[config.mk]
export PLATFORM = ihp-sg13g2
export DESIGN_NAME = cache_mem_buffer
export DESIGN_NICKNAME = d
export VERILOG_FILES = /design/src/rtl/cache_mem_buffer_pkg.sv /design/src/rtl/block_word_fifo.sv /design/src/rtl/cache_mem_buffer.sv
export SDC_FILE = /design/constraint.sdc
export NUM_CORES = 1
export LEC_CHECK = 0
export ABC_AREA = 1
export BUFFER_PORTS_ARGS = -buffer_cell sg13g2_buf_2
export CAP_MARGIN = 5
export CORE_UTILIZATION = 40
export CTS_CLUSTER_DIAMETER = 40
export DETAILED_ROUTE_END_ITERATION = 10
export HOLD_SLACK_MARGIN = 0.12
export PLACE_DENSITY = 0.69
export SETUP_SLACK_MARGIN = 0.05
export SYNTH_ARGS = -nofsm -noshare
export SYNTH_HDL_FRONTEND = slang
export SYNTH_SLANG_ARGS = --single-unit
[constraint.sdc]
create_clock -name clock_i -period 2.1 [get_ports clock_i]
set_clock_uncertainty 0.15 [all_clocks]
set_input_delay 0.21 -clock clock_i [delete_from_list [all_inputs] [get_ports clock_i]]
set_output_delay 0.21 -clock clock_i [all_outputs]
set_load 0.005 [all_outputs]
[src/rtl/cache_mem_buffer_pkg.sv]
// Shared definitions for the cache/memory block buffer: FSM state encoding,
// block-derived widths and small helpers.
// BW_BLOCK (log2 words per block) and BW_WORD_ADDR (word address width) may be
// supplied by the build; defaults give 16-word blocks and a 30-bit word address.
`ifndef BW_BLOCK
`define BW_BLOCK 4
`endif
`ifndef BW_WORD_ADDR
`define BW_WORD_ADDR 30
`endif

package cache_mem_buffer_pkg;

    localparam int unsigned BlockWordsMax = 2 ** `BW_BLOCK;
    // Length/count width: must represent a full block, hence one extra bit.
    localparam int unsigned LenW          = `BW_BLOCK + 1;
    localparam int unsigned AddrW         = `BW_WORD_ADDR;
    localparam int unsigned DataW         = 32;

    typedef enum logic [2:0] {
        StIdle,
        StWrFill,
        StWrMemReq,
        StWrMemData,
        StRdMemReq,
        StRdXfer
    } state_e;

    // Saturating increment for the performance counters.
    function automatic logic [DataW-1:0] sat_inc(input logic [DataW-1:0] v);
        return (v == '1) ? v : v + DataW'(1);
    endfunction

    // Block requests address the first word of their block.
    function automatic logic [AddrW-1:0] block_align(input logic [AddrW-1:0] a);
        return a & ~AddrW'(BlockWordsMax - 1);
    endfunction

endpackage

[src/rtl/block_word_fifo.sv]
// Word FIFO holding one cache block between the cache and memory sides.
// Push and pop may occur in the same cycle; a push into a full FIFO is only
// accepted when a pop frees a slot in that cycle.
module block_word_fifo #(
    parameter int unsigned Depth = 16,
    parameter int unsigned Width = 32,
    parameter int unsigned CntW  = $clog2(Depth + 1)
) (
    input  logic             clk_i,
    input  logic             rst_ni,
    input  logic             push_i,
    input  logic [Width-1:0] wdata_i,
    input  logic             pop_i,
    output logic [Width-1:0] rdata_o,
    output logic [CntW-1:0]  count_o
);

    localparam int unsigned PtrW = (Depth > 1) ? $clog2(Depth) : 1;
    localparam logic [PtrW-1:0] LastPtr = PtrW'(Depth - 1);

    logic [Width-1:0] mem_q [Depth];
    logic [PtrW-1:0]  wr_ptr_q, rd_ptr_q;
    logic [CntW-1:0]  count_q;
    logic             do_push, do_pop;

    assign do_pop  = pop_i && (count_q != '0);
    assign do_push = push_i && ((count_q != CntW'(Depth)) || do_pop);

    // Pointers wrap explicitly so non-power-of-two depths also work.
    function automatic logic [PtrW-1:0] ptr_inc(input logic [PtrW-1:0] p);
        return (p == LastPtr) ? '0 : p + PtrW'(1);
    endfunction

    // Pointer and occupancy state; reset empties the FIFO.
    always_ff @(posedge clk_i or negedge rst_ni) begin
        if (!rst_ni) begin
            wr_ptr_q <= '0;
            rd_ptr_q <= '0;
            count_q  <= '0;
        end else begin
            if (do_push) begin
                wr_ptr_q <= ptr_inc(wr_ptr_q);
            end
            if (do_pop) begin
                rd_ptr_q <= ptr_inc(rd_ptr_q);
            end
            if (do_push && !do_pop) begin
                count_q <= count_q + CntW'(1);
            end else if (do_pop && !do_push) begin
                count_q <= count_q - CntW'(1);
            end
        end
    end

    // Storage array; contents are don't-care while unoccupied, so no reset.
    always_ff @(posedge clk_i) begin
        if (do_push) begin
            mem_q[wr_ptr_q] <= wdata_i;
        end
    end

    assign rdata_o = mem_q[rd_ptr_q];
    assign count_o = count_q;

endmodule

[src/rtl/cache_mem_buffer.sv]
// Block buffer between a cache and a burst memory port. A cache request
// (single word or whole block, read or write) is staged through a one-block
// FIFO: writes are filled from the cache then burst to memory; reads are
// requested from memory then drained by the cache.
// Optional feature: define CACHE_MEM_BUFFER_PERF_EN to enable saturating
// completed-transaction counters; otherwise the perf outputs are tied to 0.
`ifndef BW_BLOCK
`define BW_BLOCK 4
`endif
`ifndef BW_WORD_ADDR
`define BW_WORD_ADDR 30
`endif

module cache_mem_buffer
    import cache_mem_buffer_pkg::*;
#(
    // Must not exceed 2**BW_BLOCK so lengths fit mem_len_o.
    parameter int unsigned BLOCK_WORDS = BlockWordsMax,
    parameter bit          INIT_DONE   = 1'b1
) (
    input  logic                     clock_i,
    input  logic                     resetn_i,
    // Cache side
    input  logic                     req_i,
    input  logic                     req_block_i,
    input  logic                     rw_i,
    input  logic [`BW_WORD_ADDR-1:0] add_i,
    input  logic                     write_i,
    input  logic [31:0]              data_i,
    input  logic                     read_i,
    output logic                     ready_req_o,
    output logic                     ready_write_o,
    output logic                     ready_read_o,
    output logic [31:0]              data_o,
    // Memory side
    output logic                     mem_req_o,
    output logic                     mem_rw_o,
    output logic [`BW_WORD_ADDR-1:0] mem_add_o,
    output logic [`BW_BLOCK:0]       mem_len_o,
    output logic                     mem_wvalid_o,
    output logic [31:0]              mem_wdata_o,
    input  logic                     mem_ack_i,
    input  logic                     mem_wready_i,
    input  logic                     mem_rvalid_i,
    input  logic [31:0]              mem_rdata_i,
    // Performance counters
    output logic [31:0]              perf_rd_count_o,
    output logic [31:0]              perf_wr_count_o
);

    state_e            state_q;
    logic [LenW-1:0]   len_q;
    logic [LenW-1:0]   in_cnt_q;   // words pushed into the buffer this transaction
    logic [LenW-1:0]   out_cnt_q;  // words popped from the buffer this transaction
    logic              init_q;
    logic              mem_req_q;
    logic              mem_rw_q;
    logic [AddrW-1:0]  mem_add_q;

    logic [LenW-1:0]   fifo_count;
    logic [DataW-1:0]  fifo_rdata;
    logic [DataW-1:0]  fifo_wdata;
    logic              fifo_push, fifo_pop, buf_empty;
    logic              req_fire, wr_push, wr_pop, rd_push, rd_pop;
    logic              wr_done, rd_done;

    assign buf_empty = (fifo_count == '0);

    // Gated by resetn_i so every output reads 0 while reset is held.
    assign ready_req_o   = resetn_i && (state_q == StIdle) && (INIT_DONE || init_q);
    assign ready_write_o = (state_q == StWrFill) && (in_cnt_q < len_q);
    assign mem_wvalid_o  = (state_q == StWrMemData);
    assign ready_read_o  = (state_q == StRdXfer) && !buf_empty;

    assign mem_wdata_o = mem_wvalid_o ? fifo_rdata : '0;
    assign data_o      = ready_read_o ? fifo_rdata : '0;

    assign mem_req_o = mem_req_q;
    assign mem_rw_o  = mem_rw_q;
    assign mem_add_o = mem_add_q;
    assign mem_len_o = len_q;

    assign req_fire = req_i && ready_req_o;
    assign wr_push  = ready_write_o && write_i;
    assign wr_pop   = mem_wvalid_o && mem_wready_i;
    // Read data beyond the requested length is discarded.
    assign rd_push  = (state_q == StRdXfer) && mem_rvalid_i && (in_cnt_q < len_q);
    assign rd_pop   = ready_read_o && read_i;

    assign wr_done = wr_pop && (out_cnt_q == len_q - LenW'(1));
    assign rd_done = (state_q == StRdXfer)
                  && ((in_cnt_q + LenW'(rd_push)) == len_q)
                  && ((out_cnt_q + LenW'(rd_pop)) == len_q);

    assign fifo_push  = wr_push || rd_push;
    assign fifo_pop   = wr_pop || rd_pop;
    assign fifo_wdata = (state_q == StWrFill) ? data_i : mem_rdata_i;

    block_word_fifo #(
        .Depth (BLOCK_WORDS),
        .Width (DataW),
        .CntW  (LenW)
    ) u_fifo (
        .clk_i   (clock_i),
        .rst_ni  (resetn_i),
        .push_i  (fifo_push),
        .wdata_i (fifo_wdata),
        .pop_i   (fifo_pop),
        .rdata_o (fifo_rdata),
        .count_o (fifo_count)
    );

    // Transaction FSM with registered memory-request outputs.
    always_ff @(posedge clock_i or negedge resetn_i) begin
        if (!resetn_i) begin
            state_q   <= StIdle;
            len_q     <= '0;
            in_cnt_q  <= '0;
            out_cnt_q <= '0;
            init_q    <= 1'b0;
            mem_req_q <= 1'b0;
            mem_rw_q  <= 1'b0;
            mem_add_q <= '0;
        end else begin
            init_q <= 1'b1;
            case (state_q)
                StIdle: begin
                    if (req_fire) begin
                        len_q     <= req_block_i ? LenW'(BLOCK_WORDS) : LenW'(1);
                        mem_add_q <= req_block_i ? block_align(add_i) : add_i;
                        mem_rw_q  <= rw_i;
                        in_cnt_q  <= '0;
                        out_cnt_q <= '0;
                        if (rw_i) begin
                            state_q <= StWrFill;
                        end else begin
                            state_q   <= StRdMemReq;
                            mem_req_q <= 1'b1;
                        end
                    end
                end
                StWrFill: begin
                    if (wr_push) begin
                        in_cnt_q <= in_cnt_q + LenW'(1);
                        if ((in_cnt_q + LenW'(1)) == len_q) begin
                            state_q   <= StWrMemReq;
                            mem_req_q <= 1'b1;
                        end
                    end
                end
                StWrMemReq: begin
                    if (mem_ack_i) begin
                        mem_req_q <= 1'b0;
                        state_q   <= StWrMemData;
                    end
                end
                StWrMemData: begin
                    if (wr_pop) begin
                        out_cnt_q <= out_cnt_q + LenW'(1);
                    end
                    if (wr_done) begin
                        state_q <= StIdle;
                    end
                end
                StRdMemReq: begin
                    if (mem_ack_i) begin
                        mem_req_q <= 1'b0;
                        state_q   <= StRdXfer;
                    end
                end
                StRdXfer: begin
                    if (rd_push) begin
                        in_cnt_q <= in_cnt_q + LenW'(1);
                    end
                    if (rd_pop) begin
                        out_cnt_q <= out_cnt_q + LenW'(1);
                    end
                    if (rd_done) begin
                        state_q <= StIdle;
                    end
                end
                default: state_q <= StIdle;
            endcase
        end
    end

`ifdef CACHE_MEM_BUFFER_PERF_EN
    logic [31:0] perf_rd_q, perf_wr_q;

    // Count completed transactions, saturating at all-ones.
    always_ff @(posedge clock_i or negedge resetn_i) begin
        if (!resetn_i) begin
            perf_rd_q <= '0;
            perf_wr_q <= '0;
        end else begin
            if (rd_done) begin
                perf_rd_q <= sat_inc(perf_rd_q);
            end
            if (wr_done) begin
                perf_wr_q <= sat_inc(perf_wr_q);
            end
        end
    end

    assign perf_rd_count_o = perf_rd_q;
    assign perf_wr_count_o = perf_wr_q;
`else
    assign perf_rd_count_o = '0;
    assign perf_wr_count_o = '0;
`endif

endmodule

# --- After elaboration in Yosys (flattened, before gate mapping) ---
# Memories as Yosys holds them, arrays and structs flattened.
# Index checks and enable logic that the tools add are counted.
classes:
  add_sub_neg: 9
  n_eq_ne: 24
  n_mux: 33
  magnitude_cmp: 1
  n_reduce_logical: 35
ops:
  columns: ["operator", "n"]
  rows:
  - ["$mux W32", 3]
  - ["$mux W5", 8]
  - ["$pmux W5 S3", 2]
  - ["$mux W3", 8]
  - ["$eq A5 B5 Y1", 4]
  - ["$pmux W3 S6", 1]
  - ["$logic_and A1 B1 Y1", 16]
  - ["$ne A2 B2 Y1 const B", 8]
  - ["$add A5 B1 Y5 const B", 3]
  - ["$mux W4", 3]
  - ["$add A5 B1 Y5", 2]
  - ["$sub A5 B1 Y5 const B", 2]
  - ["$reduce_bool A3 Y1", 3]
  - ["$add A4 B1 Y4 const B", 2]
  - ["$eq A4 B4 Y1 const B", 2]
  - ["$ne A2 B1 Y1 const B", 4]
  - ["$reduce_and A4 Y1", 2]
  - ["$mux W1", 7]
  - ["$reduce_and A7 Y1", 1]
  - ["$eq A3 B2 Y1 const B", 2]
  - ["$eq A3 B3 Y1 const B", 2]
  - ["$reduce_and A6 Y1", 1]
  - ["$logic_not A5 Y1", 1]
  - ["$lt A5 B5 Y1", 1]
  - ["other kinds (10)", 14]
totals:
  word_cells: 113
  mem_bits_rw: 512
  reg_bits: 63
  output_inout_bits: 169
  inputBits: 104
  n_memories: 1
memory_table:
  columns: ["memory", "depth", "word_bits", "rd", "rd_ports_with_merged_regs", "wr", "line", "source"]
  rows:
  - ["u_fifo.mem_q", 16, 32, 1, 0, 1, "block_word_fifo.sv:21", "logic [Width-1:0] mem_q [Depth];"]

# --- Longest topological paths before layout ---
# Gate-level depths: netlist of run 1.
depth:
  ltp_word: 12
  mapped_depth: 19

# --- Hierarchy ---
# A second synthesis of run 1 with hierarchy kept.
hier_totals:
  cells_unflattened: 3119
  hier_area_um2: 50668.8
by_module_without_submodules:
  columns: ["mod", "instances", "area_per_inst_um2", "cells_each"]
  rows:
  - ["block_word_fifo", 1, 44656.0, 2665]
  - ["cache_mem_buffer", 1, 6012.8, 454]

# --- Least setup slack after synthesis of run 1 ---
# OpenSTA, ideal clock, no wires.
synth_path:
  kind: "register to register"
  start: "register len_q[4], in the netlist mem_len_o[4]"
  end: "memory u_fifo.mem_q[15][31]"
  setup_ns: 0.130
  arrival_ns: 1.438
  t_required_ns: 1.820
  stages_incl_launch_ff: 16
  path_buffers: 4
  slack_ns: 0.382
  cell_sequence: "dfrbpq_1 > buf_8 > nand2b_1 > nand3_1 > nand2_2 > nand3_1 > nand2_2 > buf_8 > nand2_2 > inv_4 > nand2_2 > nor3_2 > nand2_2 > buf_8 > buf_16 > o21ai_1"
synth_via:
  elab_chain_cells: 7
  elab_cells_between_ends: 8
  cone_classes: "1 x order compare; 2 x mux; 5 x reduce/logical"
synth_lines:
  columns: ["element", "line", "source"]
  rows:
  - ["start, declared", "cache_mem_buffer.sv:52", "logic [LenW-1:0] len_q;"]
  - ["start signal, assigned", "cache_mem_buffer.sv:129", "len_q <= req_block_i ? LenW'(BLOCK_WORDS) : LenW'(1);"]
  - ["$lt A5 B5 Y1 (*)", "cache_mem_buffer.sv:71, cache_mem_buffer.sv:87", null]
  - ["$logic_and A1 B1 Y1", "cache_mem_buffer.sv:71", "assign ready_write_o = (state_q == StWrFill) && (in_cnt_q < len_q);"]
  - ["$logic_and A1 B1 Y1", "cache_mem_buffer.sv:84", "assign wr_push = ready_write_o && write_i;"]
  - ["$logic_or A1 B1 Y1 (*)", "cache_mem_buffer.sv:95", "assign fifo_push = wr_push || rd_push;"]
  - ["$logic_and A1 B1 Y1 (*)", "block_word_fifo.sv:27", "assign do_push = push_i && ((count_q != CntW'(Depth)) || do_pop);"]
  - ["$mux W1 (*)", "block_word_fifo.sv:57", "if (do_push) begin"]
  - ["$mux W1 (implied by the code) (*)", "block_word_fifo.sv:58", "mem_q[wr_ptr_q] <= wdata_i;"]
  - ["end, declared", "block_word_fifo.sv:21", null]
# Every way passes the cells marked *; elsewhere a longest branch is shown, timed or not.

# --- Worst setup path after layout of run 1 ---
layout_path:
  start: "register u_fifo.rd_ptr_q[1]"
  end: "output port data_o[11]"
layout_via:
  elab_chain_cells: 2
layout_lines:
  columns: ["element", "line", "source"]
  rows:
  - ["start, declared", "block_word_fifo.sv:22", "logic [PtrW-1:0] wr_ptr_q, rd_ptr_q;"]
  - ["start signal, assigned", "block_word_fifo.sv:45", "rd_ptr_q <= ptr_inc(rd_ptr_q);"]
  - ["$mem_v2 Z16 W32", null, null]
  - ["$mux W32", "cache_mem_buffer.sv:76", "assign data_o = ready_read_o ? fifo_rdata : '0;"]
  - ["end, declared", "cache_mem_buffer.sv:34", "output logic [31:0] data_o,"]
# No other way between the ends.

==> results of run 1 <==
[critical path, cell delays in order, from the launching register on]
cell and delay [ns]:
dfrbpq_2 0.23, buf_16 0.11, buf_8 0.09, buf_8 0.09
buf_8 0.08, a21oi_1 0.03, o21ai_1 0.09, nand3_1 0.18
and2_1 0.12, a22oi_1 0.08, buf_2 0.13, nor2_2 0.04
buf_2 0.09
[power breakdown]
part / internal, W / switching [W] / total [W]
clock network: 0.0104 / 0.00422 / 0.0146
registers: 0.0177 / 0.000848 / 0.0186
logic: 0.00549 / 0.00670 / 0.0122
total: 0.0336 / 0.0118 / 0.0454
[synth_stat cells]
cell type  number
dfrbpq_1      572
a21oi_1       467
o21ai_1       445
nand2_1       374
nor2_1        348
buf_1         230
inv_1         219
nand3_1        95
buf_4          68
a221oi_1       52
a22oi_1        52
nand2b_1       39
buf_8          37
mux2_1         27
nand2_2        25
and2_1         24
buf_2          17
xnor2_1        13
buf_16         12
nor3_1         12
a21o_1          9
nor2_2          6
nor2b_1         6
nor2b_2         6
or2_1           5
inv_4           4
nand4_1         3
inv_2           2
nand3b_1        2
nor3_2          2
xor2_1          2
a21oi_2         1
nand2b_2        1
nor4_1          1
tiehi           1
tielo           1
[flip-flops by register name, indices dropped and copies added (netlist names)]
register	flops
u_fifo.mem_q	512
in_cnt_q	5
out_cnt_q	5
u_fifo.count_o	5
mem_len_o	2
u_fifo.rd_ptr_q	4
mem_req_o	1
u_fifo.wr_ptr_q	4
mem_add_o	30
state_q	3
mem_rw_o	1
[cell families (layout without fill, tap and decap cells)]
family | count (synthesis) | in the layout
mux | 27 | 27
simple gates | 949 | 949
other cells | 2 | 579
xor+xnor | 15 | 15
buf+inv | 589 | 1266
compound gates | 1026 | 1026
flops | 572 | 572
[cell type report]
cell class / instances / area [µm²]
Clock buffer: 160 / 6780
Clock inverter: 50 / 383
Fill cell: 6653 / 57900
Inverter: 225 / 1290
Multi-Input combinational cell: 2017 / 18200
Sequential cell: 572 / 28000
Tie cell: 579 / 4200
Timing Repair Buffer: 831 / 10300
[per-stage QoR]
| stage | power (W) | hold slack, ns | util, % |
|---|---|---|---|
| 3_5_place_dp | 0.0277 | 0.132 | 45.1 |
| 4_1_cts | 0.0432 | 0.122 | 52.5 |
| 2_1_floorplan | 0.0242 | 0.115 | - |
| 3_3_place_gp | 0.0275 | 0.127 | 45.1 |
| 6_report | 0.0454 | 0.134 | 54.4 |
| 5_1_grt | 0.0471 | 0.128 | 54.4 |
[path summary, 6_finish.rpt]
path	start	to	slack, ns
setup / recovery	u_fifo.rd_ptr_q[1]	data_o[11]	0.03
max in group asynchronous	resetn_i	u_fifo.count_o[4]	0.44
min in group asynchronous	resetn_i	mem_add_o[3]	0.51
hold / removal	u_fifo.mem_q[11][9]	u_fifo.mem_q[11][9]	0.13
setup reg to reg	mem_len_o[0]	u_fifo.mem_q[8][2]	0.04
hold reg to reg	u_fifo.mem_q[11][9]	u_fifo.mem_q[11][9]	0.13
[per-layer routing]
metal / GRT usage [%] / share of wire [%] / vias to the layer above
Metal4: 0.382 / 4.4 / 11
Metal2: 23.7 / 52 / 11700
Metal3: 16.1 / 44 / 739
Metal1: - / - / 12800
Metal5: 0 / 0.10 / -
[repair_timing]
item                       CTS  global route
setup buffers               16            56
hold buffers                91             1
hold endpoints to repair   146             6
setup endpoints to repair  126           510
gates resized for setup    116           303
pin swaps                   20            95
==> results.ini, run 1 <==
[status]
status=finished with violations
violations=fanout limit

[synthesis]
synthTopCellsByArea=dfrbpq_1 (55%), a21oi_1 (8.2%), o21ai_1 (7.9%)
synthXorXnorAreaFrac_pct=0.424
yosys-mux-area-fraction_pct=0.954
yosysWarnings=1
synth_compound_area_share_pct=18.9
synth_seq_cells=572
synth_cell_types=36
netlist_area_mm2=0.0514
yosysTopAreaCell=dfrbpq_1
synth_top_area_share_pct=54.6
synth_comb_area_leader=compound AO/OA/AOI/OAI gates
synth_area_per_cell_um2=16.1
synth-simple-area-share_pct=14.4
synthCells=3180
yosysSeqAreaShare_pct=54.6

[drt]
wl_per_cell_um=27.6
postRouteAntennaNets=0
drt_wl_total_mm=122
firstDrtPassIters=5
drt_iter0_markers=1549
wl_metal2_mm=63.6
drc=0
vias=25300
metal3_length_mm=53.4
viasPerCell=5.70
wl_metal4_mm=5.36

[global_route]
overflow=0
grt_max_degree=17
grt_use_total_pct=9.87
grt_pass1_wl_mm=178
grt_pass1_vias=24700
antenna_found_initial=2

[sta]
maxSlewHeadroom_pct=84.5
fmax_mhz=484
hold_viol=0
setup_tns_ns=0
fin_crit_ns=2.07
rsz0062_at_grt=yes
finalSetupViolCount=0
worstMarginPinSlew_ns=0.390
drv_fanout=1
fin_crit_sh_pct=98.5
final_max_slew_viol_count=0
postLayoutSetupSlackWorst_ns=0.0318

[layout]
finalInstanceArea_mm2=0.0692
final_nets=4456
drive_above_1_share_pct=19.1
final_common_cell=dfrbpq_1
n_antenna_cell=0
layout_common_cells=dfrbpq_1 (566), tiehi (512), o21ai_1 (445)
area_growth_pct=34.7
fin_cells=4434

[pwr]
powerDensity_mw_per_mm2=656
vdd_drop_max_mv=15.7
leakagePower_nw=4200

[placed_design]
place_area_mm2=0.0573
hpwl_mm=87.5
dp_cells=4064
port-buffer-count=205
place_congestion=0.573
pre_cts_ws_ns=0.00715

[worst_setup_path]
crit_arrival_ns=1.71
worstSetupPathType=reg2out
cp_max_fo=8
crit_path_end_kind=output pin
required_ns=1.74
cp-start-kind=register
worstRegToRegCells=16

[die]
start_util_pct=40.4
io_pins=273
core_area_mm2=0.127
die_h_um=393
chipWidth_um=393
n_tap_cell=0
row_count=94
dieArea_mm2=0.155

[clocking]
cts_sinks=572
cts_buffer_depth=3
htree_num_levels=4
cts_root_buffer=buf_16
path_clk_slew_ns=0.02
clock_latency_ns=0.35
cts_tree=done
cts_made_buffers=126

[flow_run]
cap_violations=0

[hold_path]
min_path_type=reg2reg
min_path_cells=2

Note: power is estimated with default switching activity, not from simulation.
==> run 2: changes to the inputs <==
==> constraint.sdc (replaced) <==
create_clock -name clock_i -period 2.1 [get_ports clock_i]
set_clock_uncertainty 0.15 [all_clocks]
set_input_delay 0.42 -clock clock_i [delete_from_list [all_inputs] [get_ports clock_i]]
set_output_delay 0.42 -clock clock_i [all_outputs]
set_load 0.005 [all_outputs]
==> run 2 against run 1 <==
The flow finishes with violations (fanout limit, setup timing). Routed wire length shrank 2.6%. Worst setup slack got worse by 0.17 ns. Utilization barely moved. Maximum frequency down 7.6%. Via count fell by 1.4%. Highest routed layer unchanged. Largest power group unchanged. Sequential cell count unchanged. Non-clock buffer count decreased by 63.
==> results.ini, run 2 (synthesis gave the netlist of run 1 again) <==
[status]
status=finished with violations
violations=fanout limit, setup timing

[pwr]
p_sw_share_pct=25.9  ; -0.044 points
powerDensity_mw_per_mm2=645  ; -1.7%
sequentialPowerShare_pct=41.6  ; +0.7 points
leakagePower_nw=4220  ; +0.43%
p_int_w=0.0330  ; -1.7%
switchingPower_w=0.0115  ; -2.0%
power_w=0.0446  ; -1.8%
clockPowerShare_pct=32.6  ; +0.4 points
combinationalPowerShare_pct=25.7  ; -1.2 points
vdd_drop_max_mv=16.6  ; +5.4%

[sta]
fin_crit_sh_pct=107  ; +8.1 points
drv_fanout=1  ; unchanged
maxSlewHeadroom_pct=79.7  ; -4.8 points
finalSetupViolCount=64  ; +64
postLayoutSetupSlackWorst_ns=-0.138  ; -0.169 ns
fin_crit_ns=2.24  ; +0.169 ns
fmax_mhz=447  ; -7.6%
whs_ns=0.136  ; +0.00198 ns
hold_viol=0  ; unchanged
final_max_slew_viol_count=0  ; unchanged
rsz0062_at_grt=yes
worstMarginPinSlew_ns=0.509  ; +0.120 ns

[worst_setup_path]
required_ns=1.53  ; -0.21 ns
path_cells=buf_2, buf_8, buf_4, buf_8, a21oi_1, o21ai_1, nand3_1, a21oi_1, or2_1, nor2_2, buf_2
crit_arrival_ns=1.67  ; -0.04 ns
timing.rr.end=u_fifo.mem_q[1][9]
max_stage_delay_ns=0.28  ; +0.05 ns
cp_max_fo=8  ; unchanged
cp_slowest_cell=dfrbpq_2
worstRegToRegCells=17  ; +1
critPathTopFamily=buffers and inverters
crit_path_end_kind=output pin
r2r_setup_slack_ns=0.12  ; +0.08 ns
crit_buf_inv=5  ; -1
worstSetupPathType=reg2out
cp-start-kind=register
cp-startpoint=u_fifo.rd_ptr_q[0]
r2r_start=state_q[0]

[hold_path]
min_path_type=reg2reg
hp-start=u_fifo.count_o[4]
min_path_cells=2  ; unchanged
hold-path-endpoint=u_fifo.count_o[4]

[die]
core_area_mm2=0.127  ; unchanged
dieArea_mm2=0.155  ; unchanged
die_h_um=393  ; unchanged
io_pins=273  ; unchanged
start_util_pct=40.4  ; unchanged
n_tap_cell=0  ; unchanged
chipWidth_um=393  ; unchanged
row_count=94  ; unchanged

[layout]
regMostFlops=u_fifo.mem_q
final_nets=4392  ; -1.4%
area_growth_pct=34.6  ; about the same
drive_above_1_share_pct=20.6  ; +1.5 points
n_antenna_cell=0  ; unchanged
fin_util_pct=54.4  ; about the same
final_common_cell=dfrbpq_1
largest_reg_flops=512  ; unchanged
layout_common_cells=dfrbpq_1 (568), tiehi (512), a21oi_1 (450)
fill_cells=6660  ; +0.11%

[drt]
postRouteAntennaNets=0  ; unchanged
vias=24900  ; -1.4%
drc=0  ; unchanged
viasPerCell=5.70  ; about the same
firstDrtPassIters=5  ; unchanged
drt_wl_total_mm=119  ; -2.6%
drt_iter0_markers=1505  ; -2.8%
wl_per_cell_um=27.3  ; -1.2%

[clocking]
clock_latency_ns=0.35  ; about the same
cts_tree=done
cts_made_buffers=125  ; -0.79%
cts_buffer_depth=3  ; unchanged
cts_root_buffer=buf_16
path_clk_slew_ns=0.02  ; about the same
cts_sinks=572  ; unchanged
htree_num_levels=4  ; unchanged

[placed_design]
hpwl_mm=88.8  ; +1.6%
place_congestion=0.573  ; about the same
port-buffer-count=205  ; unchanged

[global_route]
grt_pass1_vias=24600  ; -0.40%
antenna_found_initial=1  ; -1
grt_pass1_wl_mm=177  ; -0.48%
overflow=0  ; unchanged
grt_use_total_pct=9.79  ; -0.074 points
grt_max_degree=17  ; unchanged

[flow_run]
cap_violations=0  ; unchanged

-- run 2: cell types whose count changed in the layout (fill, tap and decap cells not counted), moves of 5 or more --
cell and delta:
nor2_1 -15, a21oi_2 -14, dlygate4sd3_1 -57, nor2_2 +15
buf_2 -5, buf_1 -69, buf_8 +61, and2_2 -5
and2_1 +5, a21oi_1 +14
-- run 2: tightest hold or removal path: stages (launching register included) --
cell      delay, ns
dfrbpq_1       0.17
nand2_1        0.04
nand2_1        0.04
-- run 2: metrics by stage --
step                      instances  setup TNS (ns)  area (µm²)  worst slack (ns)
after floorplan                3757               0       55500             0.382
after global placement         4087               0       59300            0.0541
after detailed placement       4089          -0.359       59300            -0.101
after CTS                      4353           -5.99       68300            -0.146
after global routing           4370          -14.72       69100            -0.281
final                          4370           -4.26       69100            -0.138
-- run 2: worst max-delay path by stage --
stage	endpoint	slack, ns	depth (start not counted)
after floorplan	u_fifo.mem_q[15][31]	0.38	15
after global placement	data_o[4]	0.05	10
after detailed placement	u_fifo.mem_q[13][13]	-0.10	13
after CTS	data_o[26]	-0.15	11
after global routing	mem_wdata_o[11]	-0.28	11
final	data_o[9]	-0.14	11
-- run 2: final cells by class --
class                           count  area, µm²  share of cell area [%]
Timing Repair Buffer              768      10300                    15.0
Sequential cell                   572      28000                    40.5
Clock buffer                      155       6680                    9.66
Inverter                          225       1280                    1.84
Clock inverter                     54        421                   0.609
Multi-Input combinational cell   2017      18200                    26.3
Tie cell                          579       4200                    6.08
-- run 2: routing by layer --
metal / global-route usage (%) / part of all wire [%] / up-vias / wire (µm)
Metal1: - / - / 12700 / -
Metal2: 23.7 / 52 / 11500 / 61500
Metal3: 15.9 / 44 / 708 / 52500
Metal4: 0.277 / 4.3 / 8 / 5180
Metal5: 0 / 0.085 / - / 101
-- run 2: power groups by stage --
| stage | logic [W] | registers [W] | clock network, W |
|---|---|---|---|
| after detailed placement | 0.00941 | 0.0186 | 0 |
| after floorplan | 0.00585 | 0.0183 | 0 |
| after CTS | 0.0107 | 0.0185 | 0.0146 |
| after global placement | 0.00922 | 0.0186 | 0 |
| final | 0.0115 | 0.0186 | 0.0145 |
| after global routing | 0.0126 | 0.0187 | 0.0150 |
-- run 2: repair_timing --
item / in CTS / in global routing
resized for setup: 215 / 120
hold endpoints to repair: 35 / 0
hold buffers: 32 / 0
pin swaps: 54 / 73
setup endpoints to repair: 73 / 208
setup buffers: 23 / 20
==> run 3: changes to the inputs <==
--- a/config.mk
+++ b/config.mk
@@ -5,7 +5,7 @@
 export SDC_FILE = /design/constraint.sdc
 export NUM_CORES = 1
 export LEC_CHECK = 0
-export ABC_AREA = 1
+export ABC_AREA = 0
 export BUFFER_PORTS_ARGS = -buffer_cell sg13g2_buf_2
 export CAP_MARGIN = 5
 export CORE_UTILIZATION = 40
==> run 3 against run 2 <==
The flow still finishes with violations (fanout limit, setup timing). Critical path depth fell by 2. Sequential share of layout area rose by 1.5 points. Critical endpoint is now mem_wdata_o[1]. Die area rose by 2.2%. Cell count fell by 15%. Area after synthesis rose by 2.4%. First-iteration DRC count fell by 43%. Non-clock buffer count fell by 63.
==> results.ini, run 3 <==
[worst_setup_path]
required_ns=1.53  ; about the same
cp-start-kind=register
crit_path_end_kind=output pin
r2r_start=in_cnt_q[2]
cp_max_fo=8  ; unchanged
worstSetupPathType=reg2out
crit_arrival_ns=1.57  ; -0.10 ns
timing.rr.end=u_fifo.mem_q[5][28]
r2r_setup_slack_ns=0.17  ; +0.05 ns
worstRegToRegCells=11  ; -6

[synthesis]
synth_cell_types=41  ; +14%
synth.most_common_cell=dfrbpq_1
yosysTopAreaCell=dfrbpq_1
netlist_area_mm2=0.0526  ; +2.4%
synth_top_area_share_pct=53.3  ; -1.3 points
synthCells=2563  ; -19%
synthTopCellsByCount=dfrbpq_1 (572), nor2_1 (525), a21oi_1 (483)
yosysWarnings=1  ; unchanged
yosysSeqAreaShare_pct=53.3  ; -1.3 points
synthTopCellsByArea=dfrbpq_1 (53%), mux4_1 (10%), a21oi_1 (8.3%)
ys.flop_type=dfrbpq_1
synth_seq_cells=572  ; unchanged
synth_area_per_cell_um2=20.5  ; +27%

[clocking]
cts_made_buffers=128  ; +2.4%
cts_sinks=572  ; unchanged
cts_root_buffer=buf_16
cts_buffer_depth=3  ; unchanged
clock_latency_ns=0.35  ; about the same
cts_tree=done
path_clk_slew_ns=0.02  ; about the same
htree_num_levels=4  ; unchanged

[hold_path]
hold-path-endpoint=u_fifo.mem_q[15][21]
hp-start=u_fifo.mem_q[15][21]
min_path_type=reg2reg
min_path_cells=2  ; unchanged

[sta]
maxSlewHeadroom_pct=83.4  ; +3.7 points
worstMarginPinSlew_ns=0.417  ; -0.0923 ns
setup_tns_ns=-0.498  ; +3.77 ns
hold_viol=0  ; unchanged
final_max_slew_viol_count=0  ; unchanged
fin_crit_ns=2.14  ; -0.0988 ns
fin_crit_sh_pct=102  ; -4.7 points
drv_fanout=1  ; unchanged
whs_ns=0.149  ; +0.0135 ns
rsz0062_at_grt=yes
finalSetupViolCount=24  ; -63%
fmax_mhz=468  ; +4.6%
postLayoutSetupSlackWorst_ns=-0.0388  ; +0.0988 ns

[global_route]
grt_util_metal2_pct=20.5  ; -3.2 points
grt_pass1_wl_mm=159  ; -10%
grt_max_degree=17  ; unchanged
overflow=0  ; unchanged
grt_use_total_pct=8.53  ; -1.3 points
antenna_found_initial=1  ; unchanged
grt_pass1_vias=21900  ; -11%
grtUsagemetal3_pct=14.1  ; -1.8 points
top_usage_layer=Metal2
use_metal4_pct=0.0662  ; -0.21 points

[die]
die_h_um=398  ; +1.1%
n_tap_cell=0  ; unchanged
core_area_mm2=0.130  ; +2.3%
start_util_pct=40.5  ; about the same
chipWidth_um=398  ; +1.1%
dieArea_mm2=0.158  ; +2.2%
io_pins=273  ; unchanged
row_count=95  ; +1.1%

[drt]
firstDrtPassIters=4  ; -1
viasPerCell=5.64  ; -1.1%
wl_per_cell_um=28.4  ; +4.2%
drc=0  ; unchanged
drt_iter0_markers=853  ; -43%
postRouteAntennaNets=0  ; unchanged
vias=20900  ; -16%
drt_wl_total_mm=106  ; -12%

[placed_design]
port-buffer-count=205  ; unchanged
hpwl_mm=78.3  ; -12%
place_area_mm2=0.0578  ; -2.5%
place_congestion=0.539  ; -5.9%

[status]
status=finished with violations
violations=fanout limit, setup timing

[flow_run]
cap_violations=0  ; unchanged

[pwr]
power_w=0.0455  ; +2.0%
leakagePower_nw=4500  ; +6.7%
vdd_drop_max_mv=13.9  ; -16%
powerDensity_mw_per_mm2=683  ; +5.9%

[layout]
area_growth_pct=26.7
finalInstanceArea_mm2=0.0666  ; -3.7%
drive_above_1_share_pct=21.4  ; +0.85 points
n_antenna_cell=0  ; unchanged
final_nets=3728  ; -15%
layout_common_cells=dfrbpq_1 (568), nor2_1 (522), tiehi (512)
largest_reg_flops=512  ; unchanged
regMostFlops=u_fifo.mem_q
final_common_cell=dfrbpq_1

-- run 3: power breakdown --
part	switching, W	internal [W]
combinational	0.00553	0.00654
clock	0.00418	0.0101
sequential	0.000947	0.0181
-- run 3: cell type report --
type                       count  area [µm²]
clock buffer                 154        6590
clock inverter                63         439
fill                        6884       63400
inverter                      11        61.7
multi-input combinational   1627       19400
sequential                   572       28000
tie                          579        4200
timing repair buffer         705        7920
-- run 3: kinds of logic (layout without fill, tap and decap cells) --
group	count (synthesis)	count (layout)	synth area share, %
AO/OA/AOI/OAI	642	642	12.2
AND/OR/NAND/NOR	778	778	11.9
flip-flops	572	572	53.3
other	2	579	0.0276
multiplexers	190	190	12.0
buffers and inverters	362	933	10.2
XOR/XNOR	17	17	0.469
-- run 3: worst max-delay path by stage --
stage / from / to / slack [ns] / cells past startpoint
floorplan: u_fifo.rd_ptr_q[0] / data_o[27] / 0.19 / 7
global placement: mem_wready_i / u_fifo.mem_q[4][11] / -0.02 / 10
detailed placement: mem_wready_i / u_fifo.mem_q[5][5] / -0.02 / 10
CTS: u_fifo.rd_ptr_q[0] / mem_wdata_o[2] / -0.12 / 10
global route: u_fifo.rd_ptr_q[0] / data_o[2] / -0.20 / 10
finish: u_fifo.rd_ptr_q[0] / mem_wdata_o[1] / -0.04 / 9
-- run 3: per-stage QoR --
stage	std cells	util, %	setup slack [ns]
after global routing	3711	51.3	-0.198
after floorplan	3140	-	0.191
final	3711	51.3	-0.0388
after global placement	3433	44.5	-0.0208
after detailed placement	3433	44.5	-0.0218
after CTS	3700	50.8	-0.122
-- run 3: repair_timing --
item | CTS | global route
resized for setup | 76 | 84
endpoints found under the setup margin | 89 | 456
hold endpoints to repair | 37 | 0
hold buffers | 37 | 0
setup buffers | 13 | 11
pin swaps | 16 | 24
-- run 3: routing by layer --
metal,vias to the layer above,wire length (µm)
Metal1,11000,-
Metal5,-,0
Metal2,9666,56100
Metal4,0,1690
Metal3,271,47800
-- run 3: critical path, stage by stage (launching register included) --
cell and delay, ns:
dfrbpq_2 0.20, buf_8 0.11, buf_16 0.09, buf_8 0.08, mux4_1 0.20, nor2b_2 0.10, a21oi_1 0.04, o21ai_1 0.18
and2_1 0.13, buf_2 0.08
